===== src/rtl/mbist_march_ctrl.sv =====
// ============================================================================
// Module  : mbist_march_ctrl
// Purpose : March C- BIST sequencer for a single-port memory with registered
//           wdata and a 2-cycle read latency; reports pass/fail status.
// Revision: 1.0 - initial release
// ============================================================================
`default_nettype none

module mbist_march_ctrl #(
    parameter int DATA_WIDTH = 8,
    parameter int ADDR_WIDTH = 6,
    parameter int CAPACITY   = 63
) (
    input  logic                  clk,
    input  logic                  rst,
    input  logic                  start,
    output logic                  mem_write_read,
    output logic [ADDR_WIDTH-1:0] mem_address,
    output logic [DATA_WIDTH-1:0] mem_wdata,
    input  logic [DATA_WIDTH-1:0] mem_rdata,
    output logic                  busy,
    output logic                  done,
    output logic                  fail,
    output logic [ADDR_WIDTH-1:0] fail_addr,
    output logic [2:0]            fail_element,
    output logic [7:0]            fail_count
);

    localparam logic [2:0] c_ST_IDLE  = 3'd0;
    localparam logic [2:0] c_ST_GAP   = 3'd1;
    localparam logic [2:0] c_ST_RD    = 3'd2;
    localparam logic [2:0] c_ST_WR    = 3'd3;
    localparam logic [2:0] c_ST_DRAIN = 3'd4;
    localparam logic [2:0] c_ST_DONE  = 3'd5;

    localparam logic [ADDR_WIDTH-1:0] c_LAST_ADDR = ADDR_WIDTH'(CAPACITY);

    logic [2:0]            r_state;
    logic [2:0]            r_elem;
    logic                  r_drain;

    logic                  r_p0_vld, r_p1_vld;
    logic [DATA_WIDTH-1:0] r_p0_exp, r_p1_exp;
    logic [ADDR_WIDTH-1:0] r_p0_addr, r_p1_addr;
    logic [2:0]            r_p0_elem, r_p1_elem;

    logic [2:0]            w_nstate;
    logic [2:0]            w_nelem;
    logic [ADDR_WIDTH-1:0] w_naddr;
    logic                  w_down, w_has_rd, w_has_wr, w_last, w_start_ok;
    logic [ADDR_WIDTH-1:0] w_step_addr, w_next_first;
    logic [2:0]            w_elem_inc;
    logic [DATA_WIDTH-1:0] w_rd_exp;

    assign w_down       = (r_elem == 3'd3) || (r_elem == 3'd4);
    assign w_has_rd     = (r_elem != 3'd0);
    assign w_has_wr     = (r_elem != 3'd5);
    assign w_last       = w_down ? (mem_address == '0) : (mem_address == c_LAST_ADDR);
    assign w_step_addr  = w_down ? (mem_address - 1'b1) : (mem_address + 1'b1);
    assign w_elem_inc   = r_elem + 3'd1;
    assign w_next_first = ((w_elem_inc == 3'd3) || (w_elem_inc == 3'd4)) ? c_LAST_ADDR : '0;
    assign w_rd_exp     = ((r_elem == 3'd2) || (r_elem == 3'd4)) ? '1 : '0;
    // DONE keeps busy for one cycle while done is being raised; start is ignored there
    assign w_start_ok   = start && ((r_state == c_ST_IDLE) || ((r_state == c_ST_DONE) && !busy));

    always_comb begin
        w_nstate = r_state;
        w_nelem  = r_elem;
        w_naddr  = mem_address;
        case (r_state)
            c_ST_IDLE, c_ST_DONE: begin
                if (w_start_ok) begin
                    w_nstate = c_ST_GAP;
                    w_nelem  = 3'd0;
                    w_naddr  = '0;
                end
            end
            c_ST_GAP: w_nstate = w_has_rd ? c_ST_RD : c_ST_WR;
            c_ST_RD: begin
                if (w_has_wr) begin
                    w_nstate = c_ST_WR;
                end else if (w_last) begin
                    w_nstate = c_ST_DRAIN;
                end else begin
                    w_naddr = w_step_addr;
                end
            end
            c_ST_WR: begin
                if (w_last) begin
                    w_nstate = c_ST_GAP;
                    w_nelem  = w_elem_inc;
                    w_naddr  = w_next_first;
                end else begin
                    w_nstate = w_has_rd ? c_ST_RD : c_ST_WR;
                    w_naddr  = w_step_addr;
                end
            end
            c_ST_DRAIN: if (r_drain) w_nstate = c_ST_DONE;
            default:    w_nstate = c_ST_IDLE;
        endcase
    end

    always_ff @(posedge clk or posedge rst) begin
        if (rst) begin
            r_state        <= c_ST_IDLE;
            r_elem         <= 3'd0;
            r_drain        <= 1'b0;
            mem_write_read <= 1'b0;
            mem_address    <= '0;
            mem_wdata      <= '0;
            busy           <= 1'b0;
            done           <= 1'b0;
            fail           <= 1'b0;
            fail_addr      <= '0;
            fail_element   <= 3'd0;
            fail_count     <= 8'd0;
            r_p0_vld       <= 1'b0;
            r_p1_vld       <= 1'b0;
            r_p0_exp       <= '0;
            r_p1_exp       <= '0;
            r_p0_addr      <= '0;
            r_p1_addr      <= '0;
            r_p0_elem      <= 3'd0;
            r_p1_elem      <= 3'd0;
        end else begin
            r_state        <= w_nstate;
            r_elem         <= w_nelem;
            mem_address    <= w_naddr;
            mem_write_read <= (w_nstate == c_ST_WR);
            r_drain        <= (r_state == c_ST_DRAIN) ? ~r_drain : 1'b0;
            // Background is fixed for the whole element so the memory's wdata register is always valid
            if (w_nstate == c_ST_GAP) begin
                mem_wdata <= ((w_nelem == 3'd1) || (w_nelem == 3'd3)) ? '1 : '0;
            end

            r_p0_vld  <= (r_state == c_ST_RD);
            r_p0_exp  <= w_rd_exp;
            r_p0_addr <= mem_address;
            r_p0_elem <= r_elem;
            r_p1_vld  <= r_p0_vld;
            r_p1_exp  <= r_p0_exp;
            r_p1_addr <= r_p0_addr;
            r_p1_elem <= r_p0_elem;

            if (w_start_ok) begin
                busy         <= 1'b1;
                done         <= 1'b0;
                fail         <= 1'b0;
                fail_addr    <= '0;
                fail_element <= 3'd0;
                fail_count   <= 8'd0;
            end else begin
                if ((r_state == c_ST_DONE) && busy) begin
                    busy <= 1'b0;
                    done <= 1'b1;
                end
                if (r_p1_vld && (mem_rdata != r_p1_exp)) begin
                    if (fail_count != 8'hFF) fail_count <= fail_count + 8'd1;
                    if (!fail) begin
                        fail         <= 1'b1;
                        fail_addr    <= r_p1_addr;
                        fail_element <= r_p1_elem;
                    end
                end
            end
        end
    end

endmodule

`default_nettype wire


===== config.mk =====
export PLATFORM = asap7
export DESIGN_NAME = mbist_march_ctrl
export DESIGN_NICKNAME = d
export VERILOG_FILES = /design/src/rtl/mbist_march_ctrl.sv
export SDC_FILE = /design/constraint.sdc
export NUM_CORES = 1
export LEC_CHECK = 0
export BUFFER_PORTS_ARGS = -buffer_cell BUFx2_ASAP7_75t_R
export CAP_MARGIN = 40
export CORE_MARGIN = 1.5
export CORE_UTILIZATION = 50
export CORNER = TC
export CTS_BUF_LIST = BUFx8_ASAP7_75t_R
export DETAILED_ROUTE_END_ITERATION = 8
export PLACE_DENSITY = 0.72
export SETUP_SLACK_MARGIN = 2.0
export SYNTH_ARGS = -nofsm -noshare
export SYNTH_HDL_FRONTEND = slang
export SYNTH_SLANG_ARGS = --single-unit

===== constraint.sdc =====
# times in ps, capacitances in fF
create_clock -name clk -period 400 [get_ports clk]
set_input_delay 80 -clock clk [delete_from_list [all_inputs] [get_ports clk]]
set_output_delay 80 -clock clk [all_outputs]
set_load 2 [all_outputs]

==> impl_metrics.toml, run 1 <==
[route]
top_layer = "M5"
vias = 2722
ant_nets = 0
wl_per_cell_um = 1.636
vias_per_cell = 6.158
wl_um = 723
drtIter0Drc = 58
drc = 0
wl_m3_um = 359
dr.pass1.iters = 3
wl_m2_um = 265
dr_wl_m4_um = 69

[sta]
fin_crit_ps = 362.9
slew-limit-headroom_pct = 59.13
rsz0062_at_grt = "no"
finalCritPeriodShare_pct = 90.72
finalHoldViolCount = 0
skew_ps = 2.696
drv_slew = 0
setup_ws_ps = 37.12
finalSetupTns_ps = 0
fmax_ghz = 2.756
worst_pin_slew_ps = 130.8
setup_viol = 0
whs_ps = 43.12

[yosys]
ys_seq_area_share_pct = 51.51
synth_top_area_share_pct = 51.51
yosysUniqueCellTypes = 38
yosys.area_share.simple_pct = 17.17
synth_fa_ha_area_share_pct = 0.4866
synth_compound_area_share_pct = 18.84
yosysTopAreaCell = "DFFASRHQNx1"
yosys-top-cells-area = "DFFASRHQNx1 (52%), INVx1 (5.0%), OAI22x1 (4.9%), AND3x1 (3.3%), AO21x1 (3.3%)"
syn_avg_cell_area_um2 = 0.1537
synth_comb_area_leader = "compound AO/OA/AOI/OAI gates"
synthXorXnorAreaFrac_pct = 3.059
ys_ff_latch = 57
yosys_warnings = 1
synth_area_um2 = 41.95
synthCells = 273

[global_route]
grt_overflow = 0
grt_max_degree = 58
grt_pass1_vias = 2568
grt_use_total_pct = 6.094
grt_pass1_wl_mm = 1.182

[clock_tree]
clk_latency_ps = 53
clk_root_buffer_cell = "BUFx8"
post_cts_resized = 0
cts_tree = "done"
clockBufferDepth = 2
clkTransAtPathRegs_ps = 15
cts_sinks = 57
cts_buffers = 9
cts_hold_buf = 0
h-tree-depth = 3
postCtsSetupBuffers = 0

[pwr]
powerDensity_nw_per_um2 = 16770
pwr-share-clk_pct = 18.1
pwr-share-comb_pct = 45.6
p_sw_w = 0.0003344
intPower_w = 0.0005198
leakage_nw = 33.66
p_sw_share_pct = 39.14
ir_worst_vdd_uv = 3858
p_seq_share_pct = 36.3

[cells_and_area]
final_cell_mix = "DFFASRHQNx1 (57), TIEHIx1 (57), INVx1 (47), BUFx2 (45)"
seqCellArea_um2 = 21.61
area_growth_pct = 21.41
antennaDiodeCount = 0
nNetsFinal = 383
num-fill-cells = 458
finalNonFillerCells = 442
final_core_util_pct = 62.63
drive_gt1_share_pct = 29.79
multi_input_area_um2 = 16.59

[worst_setup_path]
crit_fanout = 8
crit_chain = "INVx2 > OR3x1 > NAND2x2 > FAx1 > XOR2x2 > OA33x2 > OAI22x1"
cp_num_buf_inv = 1
path_class = "reg -> reg"
start_kind = "flop"
cp_slowest_cell = "DFFASRHQNx1"
critPathMaxStageDelay_ps = 85
setup.worst_path.end_class = "flop"
required_ps = 430
arrival_ps = 393
cp_top_family = "flip-flops"

[floorplanning]
die_w_um = 12.16
fp.coreArea_um2 = 81.31
rows = 33
die_area_um2 = 147.8
initial_core_util_pct = 51.59
fp.dieH_um = 12.16
io_pins = 46

[placement]
pre_cts_ws_ps = 39.01
portBuffers = 45
place_inst = 424
hpwl_um = 527.5
finalWeightedCongestion = 0.5030

[flow_run]
drv_cap = 0

[status]
status = "completed"

[worst_hold_path]
holdCritPathClass = "in -> async"
==> state kept, by name (all words and copies together) (netlist names), 3 cells and up <==
signal,flops
r_p0_addr,6
fail_addr,6
mem_address,6
fail_element,3
r_state,3
r_p1_elem,3
r_p1_addr,6
r_p0_elem,3
r_elem,3
fail_count,8
==> logic make-up after synthesis <==
group	Yosys count
buffers and inverters	68
AO/OA/AOI/OAI	64
flip-flops	57
XOR/XNOR	8
other	1
adder cells (fa/ha/maj)	1
AND/OR/NAND/NOR	74
==> synthesized netlist by cell type (all sizes together) <==
cell type	instances
OA22	1
OA33	1
NAND2	10
AOI22	5
OR2	3
AO221	1
AO31	1
OAI22	14
OR3	12
NOR2	2
TIEHI	1
BUF	17
XOR2	2
AOI21	6
OA21	7
AOI211	1
OA31	2
XNOR2	6
OR4	4
AND3	16
INV	51
NOR3	4
AND2	15
NAND3	3
AO21	17
FA	1
OA211	3
OAI21	2
AND4	4
AO32	3
DFFASRHQN	57
AND5	1
==> per-layer routing <==
metal,track usage (%),vias up
M3,12.14,152
M1,-,1047
M4,2.219,39
M2,12.84,1484
M6,0,0
M5,2.726,0
M7,0,-
==> worst reg2reg max path: stages, from the launching register on <==
cell and delay, ps:
DFFASRHQNx1 85, INVx2 27, OR3x1 48, NAND2x2 36, FAx1 49, XOR2x2 44
OA33x2 38, OAI22x1 14
==> metrics by stage <==
| stage | instance area [um2] | total power, W |
|---|---|---|
| 5_1_grt | 50.93 | 0.0008885 |
| 4_1_cts | 50.40 | 0.0008585 |
| 3_3_place_gp | 48.27 | 0.0006987 |
| 3_5_place_dp | 48.27 | 0.0007038 |
| 2_1_floorplan | 44.40 | 0.0006394 |
| 6_report | 50.93 | 0.0008542 |
==> layout make-up <==
cell class / count / area share (%)
tie cells: 57 / 4.896
clock buffers: 9 / 3.092
well taps: 66 / 3.779
flip-flops and latches: 57 / 42.43
multi-input cells: 147 / 32.58
repair buffers: 48 / 7.644
clock inverters: 7 / 1.088
inverters: 51 / 4.495
==> path summary, 6_finish.rpt <==
kind	cells after the start	startpoint	end	slack (ps)
max	7	r_elem[0]$_DFF_PP0_	mem_address[2]$_DFFE_PP0P_	37
min	2	rst	fail_element[2]$_DFFE_PP0P_	43
max reg2reg	7	r_elem[0]$_DFF_PP0_	mem_address[2]$_DFFE_PP0P_	37
min reg2reg	1	r_p0_elem[2]$_DFF_PP0_	r_p1_elem[2]$_DFF_PP0_	44
max in group asynchronous	4	rst	done$_DFFE_PP0P_	267
min in group clk	1	r_p0_elem[2]$_DFF_PP0_	r_p1_elem[2]$_DFF_PP0_	44
==> power groups by stage <==
stage | Clock (W) | Sequential [W] | Combinational (W)
after CTS | 0.000157 | 0.000311 | 0.000390
after global routing | 0.000163 | 0.000316 | 0.000410
final | 0.000155 | 0.000310 | 0.000389
after global placement | 0 | 0.000313 | 0.000386
after floorplan | 0 | 0.000294 | 0.000345
after detailed placement | 0 | 0.000315 | 0.000389
Power figures use the tool's default switching activity.
==> run 2: changes to the inputs <==
clock period = 416 ps   (was 400 ps; I/O delays follow)
==> run 2 against run 1 <==
Against the previous run:
- sequential power is 3% lower
- fmax is 0.69% lower
- critical endpoint unchanged
- flip-flop and latch count stayed put
- clock power hardly changed
- largest power group unchanged
- clock skew is 0.68 ps higher
==> impl_metrics.toml, run 2 (same netlist as run 1, synthesis figures left out) <==
[status]
status = "completed"

[pwr]
pwr-share-clk_pct = 18.9
pwr-share-comb_pct = 44.7
leakage_nw = 33.82
p_seq_share_pct = 36.4
p_sw_w = 0.0003256
powerDensity_nw_per_um2 = 16140
p_sw_share_pct = 39.40
intPower_w = 0.0005007
ir_worst_vdd_uv = 3437

[cells_and_area]
final_core_util_pct = 62.97
top_register = "fail_count"
largest_register_ffs = 8
post-route-cell-area_um2 = 51.21
final_cell_mix = "DFFASRHQNx1 (57), TIEHIx1 (57), INVx1 (47), BUFx2 (45)"
antennaDiodeCount = 0
drive_gt1_share_pct = 29.60
nNetsFinal = 382
finalNonFillerCells = 441
area_growth_pct = 22.07

[sta]
worst_pin_slew_ps = 127.0
finalHoldViolCount = 0
setup_viol = 0
rsz0062_at_grt = "no"
finalSetupTns_ps = 0
fin_crit_ps = 365.4
drv_slew = 0
skew_ps = 3.373
finalCritPeriodShare_pct = 87.84
fmax_ghz = 2.737
slew-limit-headroom_pct = 60.30
setup_ws_ps = 50.58

[placement]
placed_cell_area_um2 = 48.19
place_inst = 423
portBuffers = 45
finalWeightedCongestion = 0.5061
pre_cts_ws_ps = 55.38
hpwl_um = 531.4

[route]
ant_nets = 0
vias = 2720
wl_um = 714
wl_per_cell_um = 1.619
dr.pass1.iters = 3
drtIter0Drc = 52
vias_per_cell = 6.168
drc = 0

[worst_hold_path]
holdCritPathClass = "in -> async"

[floorplanning]
initial_core_util_pct = 51.59
die_area_um2 = 147.8
rows = 33
io_pins = 46
fp.coreArea_um2 = 81.31
die_w_um = 12.16
fp.dieH_um = 12.16

[worst_setup_path]
crit_fanout = 8
r2r-start = "r_elem[0]$_DFF_PP0_"
critPathMaxStageDelay_ps = 86
startpoint = "r_elem[0]$_DFF_PP0_"
required_ps = 446
arrival_ps = 396
setup.worst_path.end_class = "flop"
path_class = "reg -> reg"
crit_chain = "INVx2 > OR3x1 > NAND2x2 > FAx1 > XOR2x2 > OA33x2 > OAI22x1"
start_kind = "flop"
cp_slowest_cell = "DFFASRHQNx1"

[clock_tree]
cts_sinks = 57
clkTransAtPathRegs_ps = 15
cts_buffers = 9
clockBufferDepth = 2
post_cts_resized = 0
cts_hold_buf = 0
clk_latency_ps = 53
clk_root_buffer_cell = "BUFx8"
h-tree-depth = 3
postCtsSetupBuffers = 0
cts_tree = "done"

[global_route]
grt_pass1_vias = 2470
grt_use_total_pct = 6.076
grt_pass1_wl_mm = 1.177
grt_max_degree = 58
grt_overflow = 0

[flow_run]
drv_cap = 0
run 2: cell count changes in the layout (fill, tap and decap cells not counted):
cell	delta
INVx2	-2
INVx4	-2
INVx5	+2
BUFx12f	-1
BUFx16f	+1
BUFx3	-1
CKINVDCx5p33	+1
INVx3	+1
run 2: routing by layer:
layer | wire length (um) | part of all wire [%] | vias to the layer above | track usage [%]
M4 | 65 | 9.1 | 32 | 2.433
M7 | 0 | 0 | - | 0
M1 | - | - | 1044 | -
M2 | 266 | 37 | 1496 | 13.21
M6 | 0 | 0 | 0 | 0
M3 | 358 | 50 | 148 | 11.90
M5 | 23 | 3.2 | 0 | 2.313
run 2: cell type report:
type | instances | area [um2]
fill | 450 | 30.11
clock inverter | 7 | 0.8602
multi-input combinational | 147 | 16.59
timing repair buffer | 47 | 3.864
clock buffer | 9 | 1.575
sequential | 57 | 21.61
tie | 57 | 2.493
inverter | 51 | 2.289
tap | 66 | 1.925
run 2: through the flow:
stage / hold slack [ps] / total power (W)
after floorplan: 46.63 / 0.0006148
after global placement: 46.69 / 0.0006707
after detailed placement: 47.36 / 0.0006741
after CTS: 44.70 / 0.0008292
after global routing: 38.13 / 0.0008605
final: 39.96 / 0.0008264
run 2: worst paths after layout:
kind,end,slack [ps],depth (start not counted)
max,mem_address[2]$_DFFE_PP0P_,51,7
min,fail_element[1]$_DFFE_PP0P_,40,2
max reg2reg,mem_address[2]$_DFFE_PP0P_,51,7
min reg2reg,r_p1_elem[0]$_DFF_PP0_,43,1
max in group asynchronous,r_drain$_DFF_PP0_,313,3
min in group clk,r_p1_elem[0]$_DFF_PP0_,43,1
run 2: power groups by stage:
stage                     registers, W  clock network (W)  logic, W
after floorplan               0.000283                  0  0.000332
after global placement        0.000304                  0  0.000367
after detailed placement      0.000305                  0  0.000369
after CTS                     0.000301           0.000158  0.000370
after global routing          0.000306           0.000165  0.000390
final                         0.000301           0.000156  0.000369
run 2: critical path, delay by kind of cell, from the launching register on:
family / cells / cell delay, ps
DFF: 1 / 86
and+or+nand+nor: 2 / 85
buffers and inverters: 1 / 26
AOI/OAI and AO/OA: 2 / 52
xor gates and xnor gates: 1 / 43
adders and majority gates: 1 / 49
==> run 3: changes to the inputs <==
CORE_UTILIZATION = 36   (was 50)
MAX_ROUTING_LAYER = M5   (was unset)
PLACE_DENSITY = 0.6   (was 0.72)
==> run 3 against run 2 <==
Against the previous run:
- first-iteration DRC count is 110% higher
- worst hold slack better by 3.5 ps
- non-clock buffer count stayed put
- register-to-register slack better by 3 ps
- cell area stayed put
- die area is 29% higher
- critical endpoint is now mem_address[4]$_DFFE_PP0P_
- highest routed layer unchanged
==> impl_metrics.toml, run 3 (same netlist as run 1, synthesis figures left out) <==
[route]
drtIter0Drc = 107
wl_per_cell_um = 1.664
vias = 2726
wl_um = 754
drc = 0
vias_per_cell = 6.018
ant_nets = 0
dr.pass1.iters = 3

[worst_setup_path]
crit_chain = "INVx2 > OR3x1 > NAND2x2 > FAx1 > NOR2x1 > AO32x1 > AO21x1 > AOI22x1"
cp_slowest_cell = "DFFASRHQNx1"
crit_fanout = 8
r2r-start = "r_elem[2]$_DFF_PP0_"
cp_num_buf_inv = 1
required_ps = 449
arrival_ps = 395
path_class = "reg -> reg"
r2r_setup_slack_ps = 54
cp_top_family = "simple AND/OR/NAND/NOR gates"
rr_endpoint = "mem_address[4]$_DFFE_PP0P_"
setup.worst_path.end_class = "flop"
critPathMaxStageDelay_ps = 88
start_kind = "flop"
worst-r2r-cell-count = 8

[floorplanning]
fp.dieH_um = 13.79
io_pins = 46
rows = 39
fp.coreArea_um2 = 113.2
die_w_um = 13.79
initial_core_util_pct = 37.07
die_area_um2 = 190.3

[pwr]
ir_worst_vdd_uv = 5062
powerDensity_nw_per_um2 = 16220
report.power.total_w = 0.0008303
leakage_nw = 33.57

[sta]
drv_slew = 0
worst_pin_slew_ps = 130.9
whs_ps = 43.48
finalCritPeriodShare_pct = 87.12
skew_ps = 3.455
fin_crit_ps = 362.4
finalSetupTns_ps = 0
setup_viol = 0
slew-limit-headroom_pct = 59.11
finalHoldViolCount = 0
rsz0062_at_grt = "no"
fmax_ghz = 2.759

[cells_and_area]
area_growth_pct = 22.07
drive_gt1_share_pct = 29.60
final_core_util_pct = 45.25
largest_register_ffs = 8
top_register = "fail_count"
antennaDiodeCount = 0
num-fill-cells = 586
final_cell_mix = "DFFASRHQNx1 (57), TIEHIx1 (57), INVx1 (47), BUFx2 (45)"
nNetsFinal = 382

[worst_hold_path]
worstHoldPathCells = 1
holdCritPathClass = "reg -> reg"
hp-start = "r_p0_elem[1]$_DFF_PP0_"
whs_endpoint = "r_p1_elem[1]$_DFF_PP0_"

[clock_tree]
cts_sinks = 57
clkTransAtPathRegs_ps = 15
cts_tree = "done"
h-tree-depth = 3
clk_latency_ps = 53
clk_root_buffer_cell = "BUFx8"
post_cts_resized = 0
clockBufferDepth = 2
postCtsSetupBuffers = 0
cts_buffers = 9
cts_hold_buf = 0

[placement]
hpwl_um = 556.2
finalWeightedCongestion = 0.5452
portBuffers = 45

[global_route]
grt_overflow = 0
grt_pass1_vias = 2488
grt_use_total_pct = 6.439
grt_max_degree = 58
grt_pass1_wl_mm = 1.225

[flow_run]
drv_cap = 0

[status]
status = "completed"
run 3: cell types whose count changed in the layout (fill, tap and decap cells not counted), sizes merged:
cell     delta
CKINVDC     -1
BUF         +1
run 3: routing by layer:
layer  part of all wire, %  GRT usage (%)  routed length [um]  up-vias
M7                       0              -                   0        -
M6                       0              -                   0        0
M5                     4.9          2.317                  37        0
M4                     6.2          1.867                  47       36
M3                      46          8.793                 349      130
M2                      42          11.48                 320     1516
M1                       -              -                   -     1044
run 3: cell type report:
| cell class | count | area [um2] | area share, % |
|---|---|---|---|
| tie | 57 | 2.493 | 4.869 |
| multi-input combinational | 147 | 16.59 | 32.40 |
| timing repair buffer | 47 | 3.689 | 7.204 |
| inverter | 51 | 2.289 | 4.470 |
| sequential | 57 | 21.61 | 42.20 |
| tap | 78 | 2.274 | 4.442 |
| clock inverter | 6 | 0.5103 | 0.9966 |
| clock buffer | 10 | 1.750 | 3.417 |
run 3: worst max path at each step:
stage	startpoint	end	slack, ps	depth (start not counted)
after floorplan	r_elem[2]$_DFF_PP0_	mem_address[4]$_DFFE_PP0P_	89	9
after global placement	r_elem[2]$_DFF_PP0_	mem_address[4]$_DFFE_PP0P_	61	8
after detailed placement	r_elem[2]$_DFF_PP0_	mem_address[4]$_DFFE_PP0P_	52	8
after CTS	r_elem[0]$_DFF_PP0_	mem_address[2]$_DFFE_PP0P_	56	7
after global routing	r_elem[2]$_DFF_PP0_	mem_address[4]$_DFFE_PP0P_	42	8
final	r_elem[2]$_DFF_PP0_	mem_address[4]$_DFFE_PP0P_	54	8
run 3: power breakdown:
group | total [W] | internal, W | leakage, nW | switching [W]
Combinational | 0.000373 | 0.000180 | 21.3 | 0.000194
Sequential | 0.000300 | 0.000240 | 9.31 | 0.0000599
Clock | 0.000157 | 0.0000879 | 2.98 | 0.0000694
Total | 0.000830 | 0.000507 | 33.6 | 0.000323
run 3: per-stage QoR:
step | instance area (um2) | cells | worst slack [ps]
6_report | 51.21 | 453 | 53.60
5_1_grt | 51.21 | 453 | 41.87
4_1_cts | 50.88 | 452 | 56.44
3_5_place_dp | 48.62 | 436 | 51.94
3_3_place_gp | 48.62 | 436 | 60.53
2_1_floorplan | 44.40 | 329 | 89.21
